===== src/rtl/ex_mem_pipe_reg_pkg.sv =====
// Shared definitions for the EX/MEM pipeline register: default widths and
// the canonical field layout of the bundle carried from EX to MEM.
package ex_mem_pkg;

    localparam int unsigned XLEN_DEFAULT   = 32;
    localparam int unsigned REG_AW_DEFAULT = 5;

    // Field order here is the packing order used by the register itself.
    typedef struct packed {
        logic [XLEN_DEFAULT-1:0]   alu_result;
        logic [XLEN_DEFAULT-1:0]   rs2_data;
        logic [REG_AW_DEFAULT-1:0] rd;
        logic                      reg_write;
        logic                      mem_write;
        logic                      mem_read;
        logic                      branch_taken;
    } ex_mem_bundle_t;

endpackage


===== src/rtl/ex_mem_pipe_reg_if.sv =====
// EX -> MEM bus: EX-stage inputs and the registered copies seen by MEM.
interface ex_mem_pipe_reg_if
    import ex_mem_pkg::*;
#(
    parameter int unsigned XLEN   = XLEN_DEFAULT,
    parameter int unsigned REG_AW = REG_AW_DEFAULT
);
    logic [XLEN-1:0]   alu_result_in;
    logic [XLEN-1:0]   rs2_data_in;
    logic [REG_AW-1:0] rd_in;
    logic              reg_write_in;
    logic              mem_write_in;
    logic              mem_read_in;
    logic              branch_taken_in;

    logic [XLEN-1:0]   alu_result_out;
    logic [XLEN-1:0]   rs2_data_out;
    logic [REG_AW-1:0] rd_out;
    logic              reg_write_out;
    logic              mem_write_out;
    logic              mem_read_out;
    logic              branch_taken_out;
    logic              valid_out;
    logic              mem_access_out;
    logic              fwd_en_out;

    // EX-stage side: drives the inputs, observes the registered outputs.
    modport master (
        output alu_result_in, rs2_data_in, rd_in,
               reg_write_in, mem_write_in, mem_read_in, branch_taken_in,
        input  alu_result_out, rs2_data_out, rd_out,
               reg_write_out, mem_write_out, mem_read_out, branch_taken_out,
               valid_out, mem_access_out, fwd_en_out
    );

    // Pipeline register side.
    modport slave (
        input  alu_result_in, rs2_data_in, rd_in,
               reg_write_in, mem_write_in, mem_read_in, branch_taken_in,
        output alu_result_out, rs2_data_out, rd_out,
               reg_write_out, mem_write_out, mem_read_out, branch_taken_out,
               valid_out, mem_access_out, fwd_en_out
    );

endinterface


===== src/rtl/ex_mem_pipe_reg_dff.sv =====
// Width-parameterised D flop with synchronous active-high reset to zero.
module pipe_dff #(
    parameter int unsigned WIDTH = 1
) (
    input  logic             clk,
    input  logic             rst,
    input  logic [WIDTH-1:0] d,
    output logic [WIDTH-1:0] q
);

    // Capture on every rising edge; reset wins over capture.
    always_ff @(posedge clk) begin
        if (rst) begin
            q <= '0;
        end else begin
            q <= d;
        end
    end

endmodule


===== src/rtl/ex_mem_pipe_reg.sv =====
// EX/MEM pipeline register: one-cycle copy of the EX-stage bundle plus a
// valid flag, with memory-access and forwarding hints decoded from the
// registered values only.
module ex_mem_pipe_reg
    import ex_mem_pkg::*;
#(
    parameter int unsigned XLEN   = XLEN_DEFAULT,
    parameter int unsigned REG_AW = REG_AW_DEFAULT
) (
    input  logic             clk,
    input  logic             rst,
    ex_mem_pipe_reg_if.slave bus
);

    // Same layout as ex_mem_bundle_t, sized by this instance's parameters.
    typedef struct packed {
        logic [XLEN-1:0]   alu_result;
        logic [XLEN-1:0]   rs2_data;
        logic [REG_AW-1:0] rd;
        logic              reg_write;
        logic              mem_write;
        logic              mem_read;
        logic              branch_taken;
    } bundle_t;

    bundle_t d_bundle;
    bundle_t q_bundle;
    logic    valid_q;

    assign d_bundle = '{
        alu_result:   bus.alu_result_in,
        rs2_data:     bus.rs2_data_in,
        rd:           bus.rd_in,
        reg_write:    bus.reg_write_in,
        mem_write:    bus.mem_write_in,
        mem_read:     bus.mem_read_in,
        branch_taken: bus.branch_taken_in
    };

    pipe_dff #(.WIDTH($bits(bundle_t))) u_data (
        .clk (clk),
        .rst (rst),
        .d   (d_bundle),
        .q   (q_bundle)
    );

    // Valid rises on the first edge after reset release and stays high.
    pipe_dff #(.WIDTH(1)) u_valid (
        .clk (clk),
        .rst (rst),
        .d   (1'b1),
        .q   (valid_q)
    );

    assign bus.alu_result_out   = q_bundle.alu_result;
    assign bus.rs2_data_out     = q_bundle.rs2_data;
    assign bus.rd_out           = q_bundle.rd;
    assign bus.reg_write_out    = q_bundle.reg_write;
    assign bus.mem_write_out    = q_bundle.mem_write;
    assign bus.mem_read_out     = q_bundle.mem_read;
    assign bus.branch_taken_out = q_bundle.branch_taken;
    assign bus.valid_out        = valid_q;

    // Read+write together is passed through as-is; both count as access.
    assign bus.mem_access_out = q_bundle.mem_read | q_bundle.mem_write;
    // Writes to x0 are never forwarded.
    assign bus.fwd_en_out     = q_bundle.reg_write & (q_bundle.rd != '0);

endmodule


===== src/flat_wrapper.sv =====
// flat-port wrapper written by rule: the top's interface ports become plain ports
module ex_mem_pipe_reg_flat import ex_mem_pkg::*;
#(
    parameter int unsigned XLEN   = XLEN_DEFAULT,
    parameter int unsigned REG_AW = REG_AW_DEFAULT
)
  (clk, rst, bus_alu_result_in, bus_rs2_data_in, bus_rd_in, bus_reg_write_in, bus_mem_write_in, bus_mem_read_in, bus_branch_taken_in, bus_alu_result_out, bus_rs2_data_out, bus_rd_out, bus_reg_write_out, bus_mem_write_out, bus_mem_read_out, bus_branch_taken_out, bus_valid_out, bus_mem_access_out, bus_fwd_en_out);
  ex_mem_pipe_reg_if #(.XLEN(XLEN), .REG_AW(REG_AW)) bus_i ();
  input  logic clk;
  input  logic rst;
  input wire logic [$bits(bus_i.alu_result_in)-1:0] bus_alu_result_in;
  input wire logic [$bits(bus_i.rs2_data_in)-1:0] bus_rs2_data_in;
  input wire logic [$bits(bus_i.rd_in)-1:0] bus_rd_in;
  input wire logic [$bits(bus_i.reg_write_in)-1:0] bus_reg_write_in;
  input wire logic [$bits(bus_i.mem_write_in)-1:0] bus_mem_write_in;
  input wire logic [$bits(bus_i.mem_read_in)-1:0] bus_mem_read_in;
  input wire logic [$bits(bus_i.branch_taken_in)-1:0] bus_branch_taken_in;
  output wire logic [$bits(bus_i.alu_result_out)-1:0] bus_alu_result_out;
  output wire logic [$bits(bus_i.rs2_data_out)-1:0] bus_rs2_data_out;
  output wire logic [$bits(bus_i.rd_out)-1:0] bus_rd_out;
  output wire logic [$bits(bus_i.reg_write_out)-1:0] bus_reg_write_out;
  output wire logic [$bits(bus_i.mem_write_out)-1:0] bus_mem_write_out;
  output wire logic [$bits(bus_i.mem_read_out)-1:0] bus_mem_read_out;
  output wire logic [$bits(bus_i.branch_taken_out)-1:0] bus_branch_taken_out;
  output wire logic [$bits(bus_i.valid_out)-1:0] bus_valid_out;
  output wire logic [$bits(bus_i.mem_access_out)-1:0] bus_mem_access_out;
  output wire logic [$bits(bus_i.fwd_en_out)-1:0] bus_fwd_en_out;
  assign bus_i.alu_result_in = bus_alu_result_in;
  assign bus_i.rs2_data_in = bus_rs2_data_in;
  assign bus_i.rd_in = bus_rd_in;
  assign bus_i.reg_write_in = bus_reg_write_in;
  assign bus_i.mem_write_in = bus_mem_write_in;
  assign bus_i.mem_read_in = bus_mem_read_in;
  assign bus_i.branch_taken_in = bus_branch_taken_in;
  assign bus_alu_result_out = bus_i.alu_result_out;
  assign bus_rs2_data_out = bus_i.rs2_data_out;
  assign bus_rd_out = bus_i.rd_out;
  assign bus_reg_write_out = bus_i.reg_write_out;
  assign bus_mem_write_out = bus_i.mem_write_out;
  assign bus_mem_read_out = bus_i.mem_read_out;
  assign bus_branch_taken_out = bus_i.branch_taken_out;
  assign bus_valid_out = bus_i.valid_out;
  assign bus_mem_access_out = bus_i.mem_access_out;
  assign bus_fwd_en_out = bus_i.fwd_en_out;
  ex_mem_pipe_reg #(.XLEN(XLEN), .REG_AW(REG_AW)) u_core (.clk(clk), .rst(rst), .bus(bus_i));
endmodule

===== config.mk =====
export PLATFORM = ihp-sg13g2
export DESIGN_NAME = ex_mem_pipe_reg_flat
export DESIGN_NICKNAME = d
export VERILOG_FILES = /design/src/rtl/ex_mem_pipe_reg_pkg.sv /design/src/rtl/ex_mem_pipe_reg_if.sv /design/src/rtl/ex_mem_pipe_reg_dff.sv /design/src/rtl/ex_mem_pipe_reg.sv /design/src/flat_wrapper.sv
export SDC_FILE = /design/constraint.sdc
export NUM_CORES = 1
export LEC_CHECK = 0
export ABC_AREA = 1
export BUFFER_PORTS_ARGS = -buffer_cell sg13g2_buf_4
export CAP_MARGIN = 20
export CORE_MARGIN = 30
export CORE_UTILIZATION = 41
export CTS_CLUSTER_DIAMETER = 80
export DETAILED_ROUTE_END_ITERATION = 10
export GPL_TIMING_DRIVEN = 0
export PLACE_DENSITY_LB_ADDON = 0.08
export SETUP_SLACK_MARGIN = 0.2
export SYNTH_ARGS = -nofsm -noshare
export SYNTH_HDL_FRONTEND = slang
export SYNTH_SLANG_ARGS = --single-unit

===== constraint.sdc =====
create_clock -name clk -period 0.8 [get_ports clk]
set_input_delay 0 -clock clk [delete_from_list [all_inputs] [get_ports clk]]
set_output_delay 0 -clock clk [all_outputs]
set_load 0.01 [all_outputs]

==> run_results.csv, run 1 <==
group,metric,value,unit
setup_path,max_stage_delay,0.19,ns
sta,hold_ws,0.0620,ns
logic_synthesis,synth.area.mux_share,0,%
sta,setup_slack,-0.0368,ns
logic_synthesis,synth_top_area_share,74.0,%
clocking,cts-buffers-inserted,17,
clocking,clk_pin_slew_worst_paths,0.03,ns
setup_path,critPathMaxFanout,2,
die,io_pins,151,
setup_path,path_buf_inv,1,
sta,max_freq,1200,MHz
grt,grt_use_total,7.14,%
die,fp-row-count,28,
logic_synthesis,syn-instance-count,164,
place,place.gp.congestion,0.589,
clocking,numClockSinks,74,
clocking,clockBufferDepth,2,
clocking,cts_root_buf,"buf_4",
logic_synthesis,yosys-top-cells-area,"dfrbpq_1 74%, nor2b_2 15%, buf_16 6.5%",
sta,setup_viol,1,
logic_synthesis,synth_top_cell_by_area,"dfrbpq_1",
logic_synthesis,yosys_register_bits,74,
die,die_w,169,um
sta,drv_slew,0,
run_status,run_status,"complete, but fails checks",
routing,route.detailed.drc,0,
setup_path,cp_cell_sequence,"nor2_1 > nor2b_1 > nor2b_1 > buf_4",
setup_path,cp-end-kind,"primary output",
sta,hold_viol_final,0,
min_path,hp-class,"in2reg",
place,port_buffers,149,
die,coreArea,0.0115,sq mm
logic_synthesis,yosysWarnings,1,
power_and_ir_drop,total_power,9.11,mW
place,place_area,0.00765,sq mm
logic_synthesis,synth-simple-area-share,18.9,%
run,maxCapViolCount,0,
routing,drt-pass1-iter-count,4,
power_and_ir_drop,leakage,240,nW
routing,wl_per_cell,31.6,um
setup_path,cp_top_family,"simple AND/OR/NAND/NOR gates",
setup_path,criticalPathCategory,"reg2out",
routing,vias_per_cell,4.31,
sta,grt_setup_unrepaired,"true",
grt,grt_pass1_wl,20900,um
logic_synthesis,syn_area,0.00490,sq mm
die,fp.dieH,169,um
finish,finalInstanceArea,0.0102,sq mm
grt,grt-ovfl-total,0,
setup_path,required,0.80,ns
routing,drtIter0Drc,70,
setup_path,crit_top_cell,"nor2b_1",
finish,n_antenna_cell,0,
logic_synthesis,synth_cell_types,10,
sta,tightestPinTransition,0.269,ns
setup_path,start_kind,"register",
finish,area_delta_synth_final,108,%
clocking,htree_levels,4,
finish,layout-drive-gt1-share,57.6,%
sta,final.setup.tns,-0.0368,ns
setup_path,cp.arrival,0.84,ns
sta,fin_crit_sh,105,%
die,start_util,42.5,%
clocking,cts_tree,"done",
sta,relSlewSlack,89.3,%
run_status,violations,"max-fanout violations, negative setup slack",
logic_synthesis,synth_compound_area_share,0,%
logic_synthesis,synth_xor_xnor_area_share,0,%
power_and_ir_drop,irDropWorstVdd,15.7,mV
logic_synthesis,synth_seq_area_share,74.0,%
grt,antenna_found_initial,0,
logic_synthesis,syn-mean-instance-area,29.9,sq um
routing,ant_nets,0,
die,dieArea,0.0287,sq mm
place,pre_cts_ws,-0.298,ns
sta,drv_fanout,1,
routing,num_vias,2155,
place,dp_hpwl,10100,um
grt,grt_max_degree,17,
grt,grt_pass1_vias,2356,
routing,drt_wl_total,15800,um
die,num_tap_cells,0,
finish,nNetsFinal,571,
setup_path,slowest_stage,"dfrbpq_1",
logic_synthesis,synth_comb_area_leader,"simple AND/OR/NAND/NOR gates",
power_and_ir_drop,power.density,896,mW/mm^2
sta,min_period,0.837,ns
## power by group
group	switching [mW]	total, mW	internal (mW)
sequential	0.0750	5.30	5.23
combinational	0.349	1.28	0.929
clock	1.00	2.53	1.53
## metal layers
metal | vias up | track usage, % | wire [um]
Metal1 | 1153 | - | -
Metal3 | 22 | 9.74 | 5780
Metal2 | 980 | 19.8 | 9880
Metal5 | - | 0 | 0
Metal4 | 0 | 0.141 | 157
## cells in the final DEF, fill, tap and decap left out
| master | netlist | layout |
|---|---|---|
| nor2_2 | 0 | 1 |
| or2_1 | 1 | 1 |
| nor2b_1 | 16 | 16 |
| buf_8 | 0 | 93 |
| nor2_1 | 2 | 1 |
| buf_2 | 0 | 3 |
| nor2b_2 | 59 | 59 |
| buf_1 | 0 | 11 |
| buf_16 | 7 | 7 |
| inv_1 | 2 | 8 |
| nand2_2 | 0 | 1 |
| dlygate4sd3_1 | 0 | 75 |
| dfrbpq_2 | 0 | 48 |
| tiehi | 1 | 74 |
| dfrbpq_1 | 74 | 26 |
| buf_4 | 1 | 76 |
## stage by stage
step,cells,util [%]
after global placement,386,65.8
after global routing,500,88.2
after detailed placement,394,66.3
final,500,88.2
after floorplan,237,-
after CTS,497,86.9
## registers in the layout, indices dropped and copies added, names as in the netlist
name              count
u_core.u_data.q      73
u_core.u_valid.q      1
## worst min-delay path, stage by stage
cell	delay, ns
buf_16	0.05
buf_2	0.24
nor2b_1	0.07
## area by class of cell
class / count / area [sq um]
Clock inverter: 6 / 32.7
Clock buffer: 17 / 392
Tie cell: 74 / 537
Multi-Input combinational cell: 79 / 933
Inverter: 2 / 10.9
Timing Repair Buffer: 240 / 4220
Sequential cell: 74 / 3710
Buffer: 8 / 332
Fill cell: 295 / 1360
## synthesized netlist by cell type
library cell  number
nor2b_2           59
nand2_1            1
dfrbpq_1          74
nor2b_1           16
nor2_1             2
buf_4              1
inv_1              2
buf_16             7
tiehi              1
or2_1              1
## cell families (layout without fill, tap and decap cells)
| family | count (synthesis) | after routing |
|---|---|---|
| buffers and inverters | 10 | 273 |
| AND/OR/NAND/NOR | 79 | 79 |
| flip-flops | 74 | 74 |
| other | 1 | 74 |
## worst paths after layout
check	from	endpoint	slack, ns	cells after the start
setup / recovery	u_core.u_data.q[5]	bus_fwd_en_out	-0.04	4
hold / removal	rst	u_core.u_data.q[71]	0.06	3
## timing repair
action,in CTS,in global routing
gates resized for setup,88,44
endpoints found under the hold margin,73,0
pin swaps,1,3
setup buffers,5,3
hold buffers,75,0
setup endpoints to repair,124,76
(Power assumes the default switching activity.)
==> run 2, diff against run 1 <==
--- a/config.mk
+++ b/config.mk
@@ -8,6 +8,7 @@
 export ABC_AREA = 1
 export BUFFER_PORTS_ARGS = -buffer_cell sg13g2_buf_4
 export CAP_MARGIN = 20
+export CORE_ASPECT_RATIO = 0.6
 export CORE_MARGIN = 30
 export CORE_UTILIZATION = 41
 export CTS_CLUSTER_DIAMETER = 80
==> run 2 against run 1 <==
Effect of this change: the flow finishes with violations (max-fanout violations); cell count decreased by 0.80%; sequential cell count unchanged; core utilization decreased by 4.5 points; sequential power decreased by 1%; final area decreased by 3.7%; critical path depth increased by 1; via count decreased by 7.9%; worst hold slack improved by 0.028 ns; combinational power decreased by 15%; routed wire length decreased by 8.6%; die area increased by 1.5%; total power increased by 16%; critical endpoint unchanged; highest routed layer unchanged.
==> run_results.csv, run 2 (synthesized netlist as in run 1, its figures left out) <==
group,metric,value,unit
run_status,run_status,"complete, but fails checks",
run_status,violations,"max-fanout violations",
routing,drt_wl_total,14500,um
finish,final_util,83.7,%
grt,grt_use_total,6.40,%
setup_path,max_stage_delay,0.19,ns
clocking,numClockSinks,74,
finish,layout_common_cells,"143 x buf_4, 74 x dlygate4sd3_1, 74 x tiehi, 67 x dfrbpq_1, 59 x nor2b_2",
setup_path,cp_cell_sequence,"nor2_2 > nand2_1 > nor2b_1 > nor2b_1 > buf_4",
routing,num_vias,1984,
routing,metal4_length,5,um
place,dp_hpwl,10100,um
sta,final.setup.tns,0,ns
grt,antenna_found_initial,0,
setup_path,required,0.80,ns
die,fp-row-count,22,
place,pre_cts_ws,-0.269,ns
power_and_ir_drop,leakage,252,nW
sta,setup_slack,0.00316,ns
setup_path,cp.arrival,0.80,ns
sta,drv_slew,0,
sta,grt_setup_unrepaired,"true",
sta,hold_viol_final,0,
power_and_ir_drop,total_power,10.6,mW
place,place_area,0.00765,sq mm
clocking,clockBufferDepth,2,
routing,wl_metal2,8140,um
setup_path,criticalPathCategory,"reg2out",
power_and_ir_drop,clkPwrFrac,40.1,%
power_and_ir_drop,pwr-share-comb,10.3,%
grt,grt_max_degree,17,
clocking,cts_tree,"done",
setup_path,start_kind,"register",
finish,final_common_cell,"buf_4",
die,fp.dieH,145,um
finish,finalInstanceArea,0.00979,sq mm
die,io_pins,151,
clocking,htree_levels,4,
die,start_util,41.9,%
setup_path,cp-end-kind,"primary output",
finish,reg.largest.list,"u_core.u_data.q: 73 flops, u_core.u_valid.q: 1 flops",
sta,tightestPinTransition,0.261,ns
grt,grt_pass1_wl,19400,um
place,place_inst,394,
power_and_ir_drop,irDropWorstVdd,14.4,mV
finish,n_fill_cell,367,
routing,wl_per_cell,29.2,um
routing,wl_metal3,6310,um
sta,min_period,0.797,ns
routing,drt-pass1-iter-count,4,
sta,drv_fanout,1,
sta,hold_ws,0.0903,ns
setup_path,slowest_stage,"dfrbpq_2",
sta,relSlewSlack,89.6,%
run,maxCapViolCount,0,
power_and_ir_drop,intPower,8.96,mW
finish,layout-drive-gt1-share,49.6,%
routing,routed.top_layer,"Metal4",
clocking,clk_pin_slew_worst_paths,0.03,ns
power_and_ir_drop,switchingPower,1.61,mW
clocking,cts-buffers-inserted,17,
grt,grt_pass1_vias,2319,
finish,n_antenna_cell,0,
setup_path,crit_end,"bus_fwd_en_out",
routing,drtIter0Drc,94,
die,die_w,201,um
place,place.gp.congestion,0.562,
die,num_tap_cells,0,
sta,fin_crit_sh,99.6,%
routing,vias_per_cell,4.00,
setup_path,worstSetupStartpoint,"u_core.u_data.q[4]",
power_and_ir_drop,power.density,1080,mW/mm^2
finish,layoutNonFillerInstCount,496,
finish,regMostFlops,"u_core.u_data.q",
die,dieArea,0.0291,sq mm
place,port_buffers,149,
power_and_ir_drop,seq_power_share,49.5,%
die,coreArea,0.0117,sq mm
grt,grt-ovfl-total,0,
power_and_ir_drop,p_sw_share,15.2,%
finish,largest_reg_flops,73,
sta,max_freq,1250,MHz
finish,area_delta_synth_final,99.8,%
finish,nNetsFinal,567,
routing,ant_nets,0,
min_path,hp-class,"in2reg",
sta,setup_viol,0,
setup_path,crit_top_cell,"nor2b_1",
routing,route.detailed.drc,0,
setup_path,critPathMaxFanout,2,
clocking,cts_root_buf,"buf_8",
run 2: worst min-delay path by stage:
| stage | from | endpoint | slack [ns] | cells past startpoint |
|---|---|---|---|---|
| 2_1_floorplan | bus_alu_result_in[27] | u_core.u_data.q[68] | 0.09 | 1 |
| 3_3_place_gp | rst | u_core.u_data.q[70] | 0.15 | 2 |
| 3_5_place_dp | rst | u_core.u_data.q[70] | 0.12 | 2 |
| 4_1_cts | rst | u_core.u_data.q[71] | 0.1 | 3 |
| 5_1_grt | rst | u_core.u_data.q[68] | 0.10 | 3 |
| 6_report | rst | u_core.u_data.q[69] | 0.09 | 3 |
run 2: per-layer routing:
layer | up-vias | GRT usage (%)
Metal5 | - | 0
Metal3 | 2 | 10.1
Metal4 | 0 | 0
Metal1 | 1140 | -
Metal2 | 842 | 16.1
run 2: cell type report:
type                       instances  area [sq um]  area share, %
sequential                        74          3640           37.2
timing repair buffer             236          3560           36.3
multi-input combinational         79           933           9.53
clock buffer                      17           749           7.65
tie                               74           537           5.49
buffer                             8           332           3.39
clock inverter                     6          32.7          0.334
inverter                           2          10.9          0.111
run 2: critical path: cells and delay by family (launching register included):
kind / cells / cell delay, ns
buffers and inverters: 1 / 0.08
DFF: 1 / 0.19
and+or+nand+nor: 4 / 0.24
run 2: what timing repair did:
action | in CTS | in global routing
gates resized for setup | 6 | 16
endpoints found under the hold margin | 73 | 0
setup buffers | 2 | 2
hold buffers | 75 | 0
pin swaps | 1 | 0
endpoints found under the setup margin | 42 | 19
run 2: power by group through the flow:
stage | Combinational [mW] | Sequential [mW] | Clock, mW
3_5_place_dp | 0.817 | 5.26 | 0
5_1_grt | 1.16 | 5.24 | 4.44
4_1_cts | 1.06 | 5.23 | 4.27
6_report | 1.09 | 5.24 | 4.24
2_1_floorplan | 0.292 | 5.29 | 0
3_3_place_gp | 0.794 | 5.26 | 0
==> run 3, diff against run 2 <==
--- a/config.mk
+++ b/config.mk
@@ -15,6 +15,7 @@
 export DETAILED_ROUTE_END_ITERATION = 10
 export GPL_TIMING_DRIVEN = 0
 export PLACE_DENSITY_LB_ADDON = 0.08
+export REMOVE_ABC_BUFFERS = 1
 export SETUP_SLACK_MARGIN = 0.2
 export SYNTH_ARGS = -nofsm -noshare
 export SYNTH_HDL_FRONTEND = slang
==> run 3 against run 2 <==
Effect of this change: core utilization down 0.84 points; cell count down 0.20%; the run ends with max-fanout violations, negative setup slack unresolved; critical path depth down 1; largest cell class unchanged; first-iteration DRC count down 27%; non-clock buffer count down 1; fmax down 5.2%.
==> run_results.csv, run 3 (synthesized netlist as in run 1, its figures left out) <==
group,metric,value,unit
run_status,run_status,"complete, but fails checks",
run_status,violations,"max-fanout violations, negative setup slack",
finish,final_common_cell,"buf_4",
finish,regMostFlops,"u_core.u_data.q",
routing,vias_per_cell,4.18,
grt,grt_pass1_wl,19800,um
setup_path,criticalPathCategory,"reg2out",
routing,route.detailed.drc,0,
sta,min_period,0.841,ns
clocking,clk_pin_slew_worst_paths,0.03,ns
die,fp.dieH,145,um
clocking,htree_levels,4,
routing,drt-pass1-iter-count,4,
clocking,cts_tree,"done",
place,place_area,0.00737,sq mm
clocking,clockBufferDepth,2,
die,io_pins,151,
finish,largest_reg_flops,73,
die,coreArea,0.0117,sq mm
sta,final.setup.tns,-0.0406,ns
finish,layout-drive-gt1-share,52.1,%
sta,max_freq,1190,MHz
grt,grt_use_total,6.50,%
die,dieArea,0.0291,sq mm
sta,setup_slack,-0.0406,ns
setup_path,start_kind,"register",
setup_path,critPathMaxFanout,2,
sta,grt_setup_unrepaired,"true",
setup_path,cp_cell_sequence,"nor2_2 > nor2b_2 > nor2b_1 > buf_4",
place,port_buffers,150,
finish,n_fill_cell,372,
place,place.gp.congestion,0.572,
routing,ant_nets,0,
setup_path,cp.arrival,0.84,ns
sta,tightestPinTransition,0.261,ns
clocking,cts_root_buf,"buf_8",
routing,drtIter0Drc,69,
grt,antenna_found_initial,0,
setup_path,max_stage_delay,0.20,ns
finish,n_antenna_cell,0,
clocking,numClockSinks,74,
finish,layout_common_cells,"135 x buf_4, 74 x dlygate4sd3_1, 74 x tiehi, 60 x nor2b_2, 58 x dfrbpq_1",
routing,wl_per_cell,31.2,um
grt,grt-ovfl-total,0,
setup_path,path_buf_inv,1,
place,dp_hpwl,10200,um
routing,drt_wl_total,15400,um
sta,fin_crit_sh,105,%
die,fp-row-count,22,
setup_path,cp_top_family,"simple AND/OR/NAND/NOR gates",
die,die_w,201,um
finish,nNetsFinal,566,
sta,setup_viol,1,
finish,reg.largest.list,"u_core.u_data.q: 73 flops, u_core.u_valid.q: 1 flops",
routing,num_vias,2070,
grt,grt_max_degree,17,
run,maxCapViolCount,0,
finish,area_delta_synth_final,97.8,%
setup_path,cp-end-kind,"primary output",
grt,grt_pass1_vias,2412,
setup_path,required,0.80,ns
sta,relSlewSlack,89.6,%
die,start_util,41.9,%
setup_path,slowest_stage,"dfrbpq_2",
sta,drv_slew,0,
die,num_tap_cells,0,
min_path,hp-class,"in2reg",
power_and_ir_drop,total_power,10.6,mW
finish,finalInstanceArea,0.00969,sq mm
finish,final_util,82.9,%
clocking,cts-buffers-inserted,17,
sta,hold_viol_final,0,
power_and_ir_drop,irDropWorstVdd,12.2,mV
power_and_ir_drop,leakage,256,nW
power_and_ir_drop,power.density,1090,mW/mm^2
sta,drv_fanout,1,
[run 3: changes by cell type in the layout (fill, tap and decap cells not counted), sizes merged]
cell         previous run  this run
dlygate4sd2             1         0
[run 3: routing by layer]
| metal | wire length, um | vias to the layer above | track usage, % |
|---|---|---|---|
| Metal1 | - | 1145 | - |
| Metal4 | 196 | 0 | 0 |
| Metal2 | 8720 | 907 | 16.0 |
| Metal3 | 6530 | 18 | 10.6 |
| Metal5 | 0 | - | 0 |
[run 3: worst paths after layout]
path / start / endpoint / slack, ns / cells after the start
hold / removal: rst / u_core.u_data.q[16] / 0.07 / 4
setup / recovery: u_core.u_data.q[5] / bus_fwd_en_out / -0.04 / 4
[run 3: layout make-up]
| type | count | area [sq um] | area share [%] |
|---|---|---|---|
| repair buffers | 243 | 3770 | 38.9 |
| flip-flops and latches | 74 | 3650 | 37.7 |
| multi-input cells | 79 | 940 | 9.70 |
| clock buffers | 17 | 749 | 7.73 |
| tie cells | 74 | 537 | 5.54 |
| clock inverters | 6 | 32.7 | 0.337 |
| inverters | 2 | 10.9 | 0.112 |
[run 3: where the power goes]
| part | internal, mW | switching [mW] |
|---|---|---|
| Sequential | 5.20 | 0.0529 |
| Clock | 3.01 | 1.22 |
| Combinational | 0.745 | 0.341 |
[run 3: per-stage QoR]
step | cells | worst slack (ns) | hold slack, ns
6_report | 495 | -0.0406 | 0.0736
5_1_grt | 495 | -0.0904 | 0.104
4_1_cts | 491 | 0.0305 | 0.00945
3_5_place_dp | 392 | -0.361 | 0.154
3_3_place_gp | 379 | 0.0876 | 0.153
2_1_floorplan | 229 | 0.409 | 0.0504
[run 3: what timing repair did]
action,CTS,global route
hold endpoints to repair,73,1
pin swaps,2,3
resized for setup,13,44
setup endpoints to repair,36,43
hold buffers,73,1
setup buffers,3,3
gates cloned,0,0
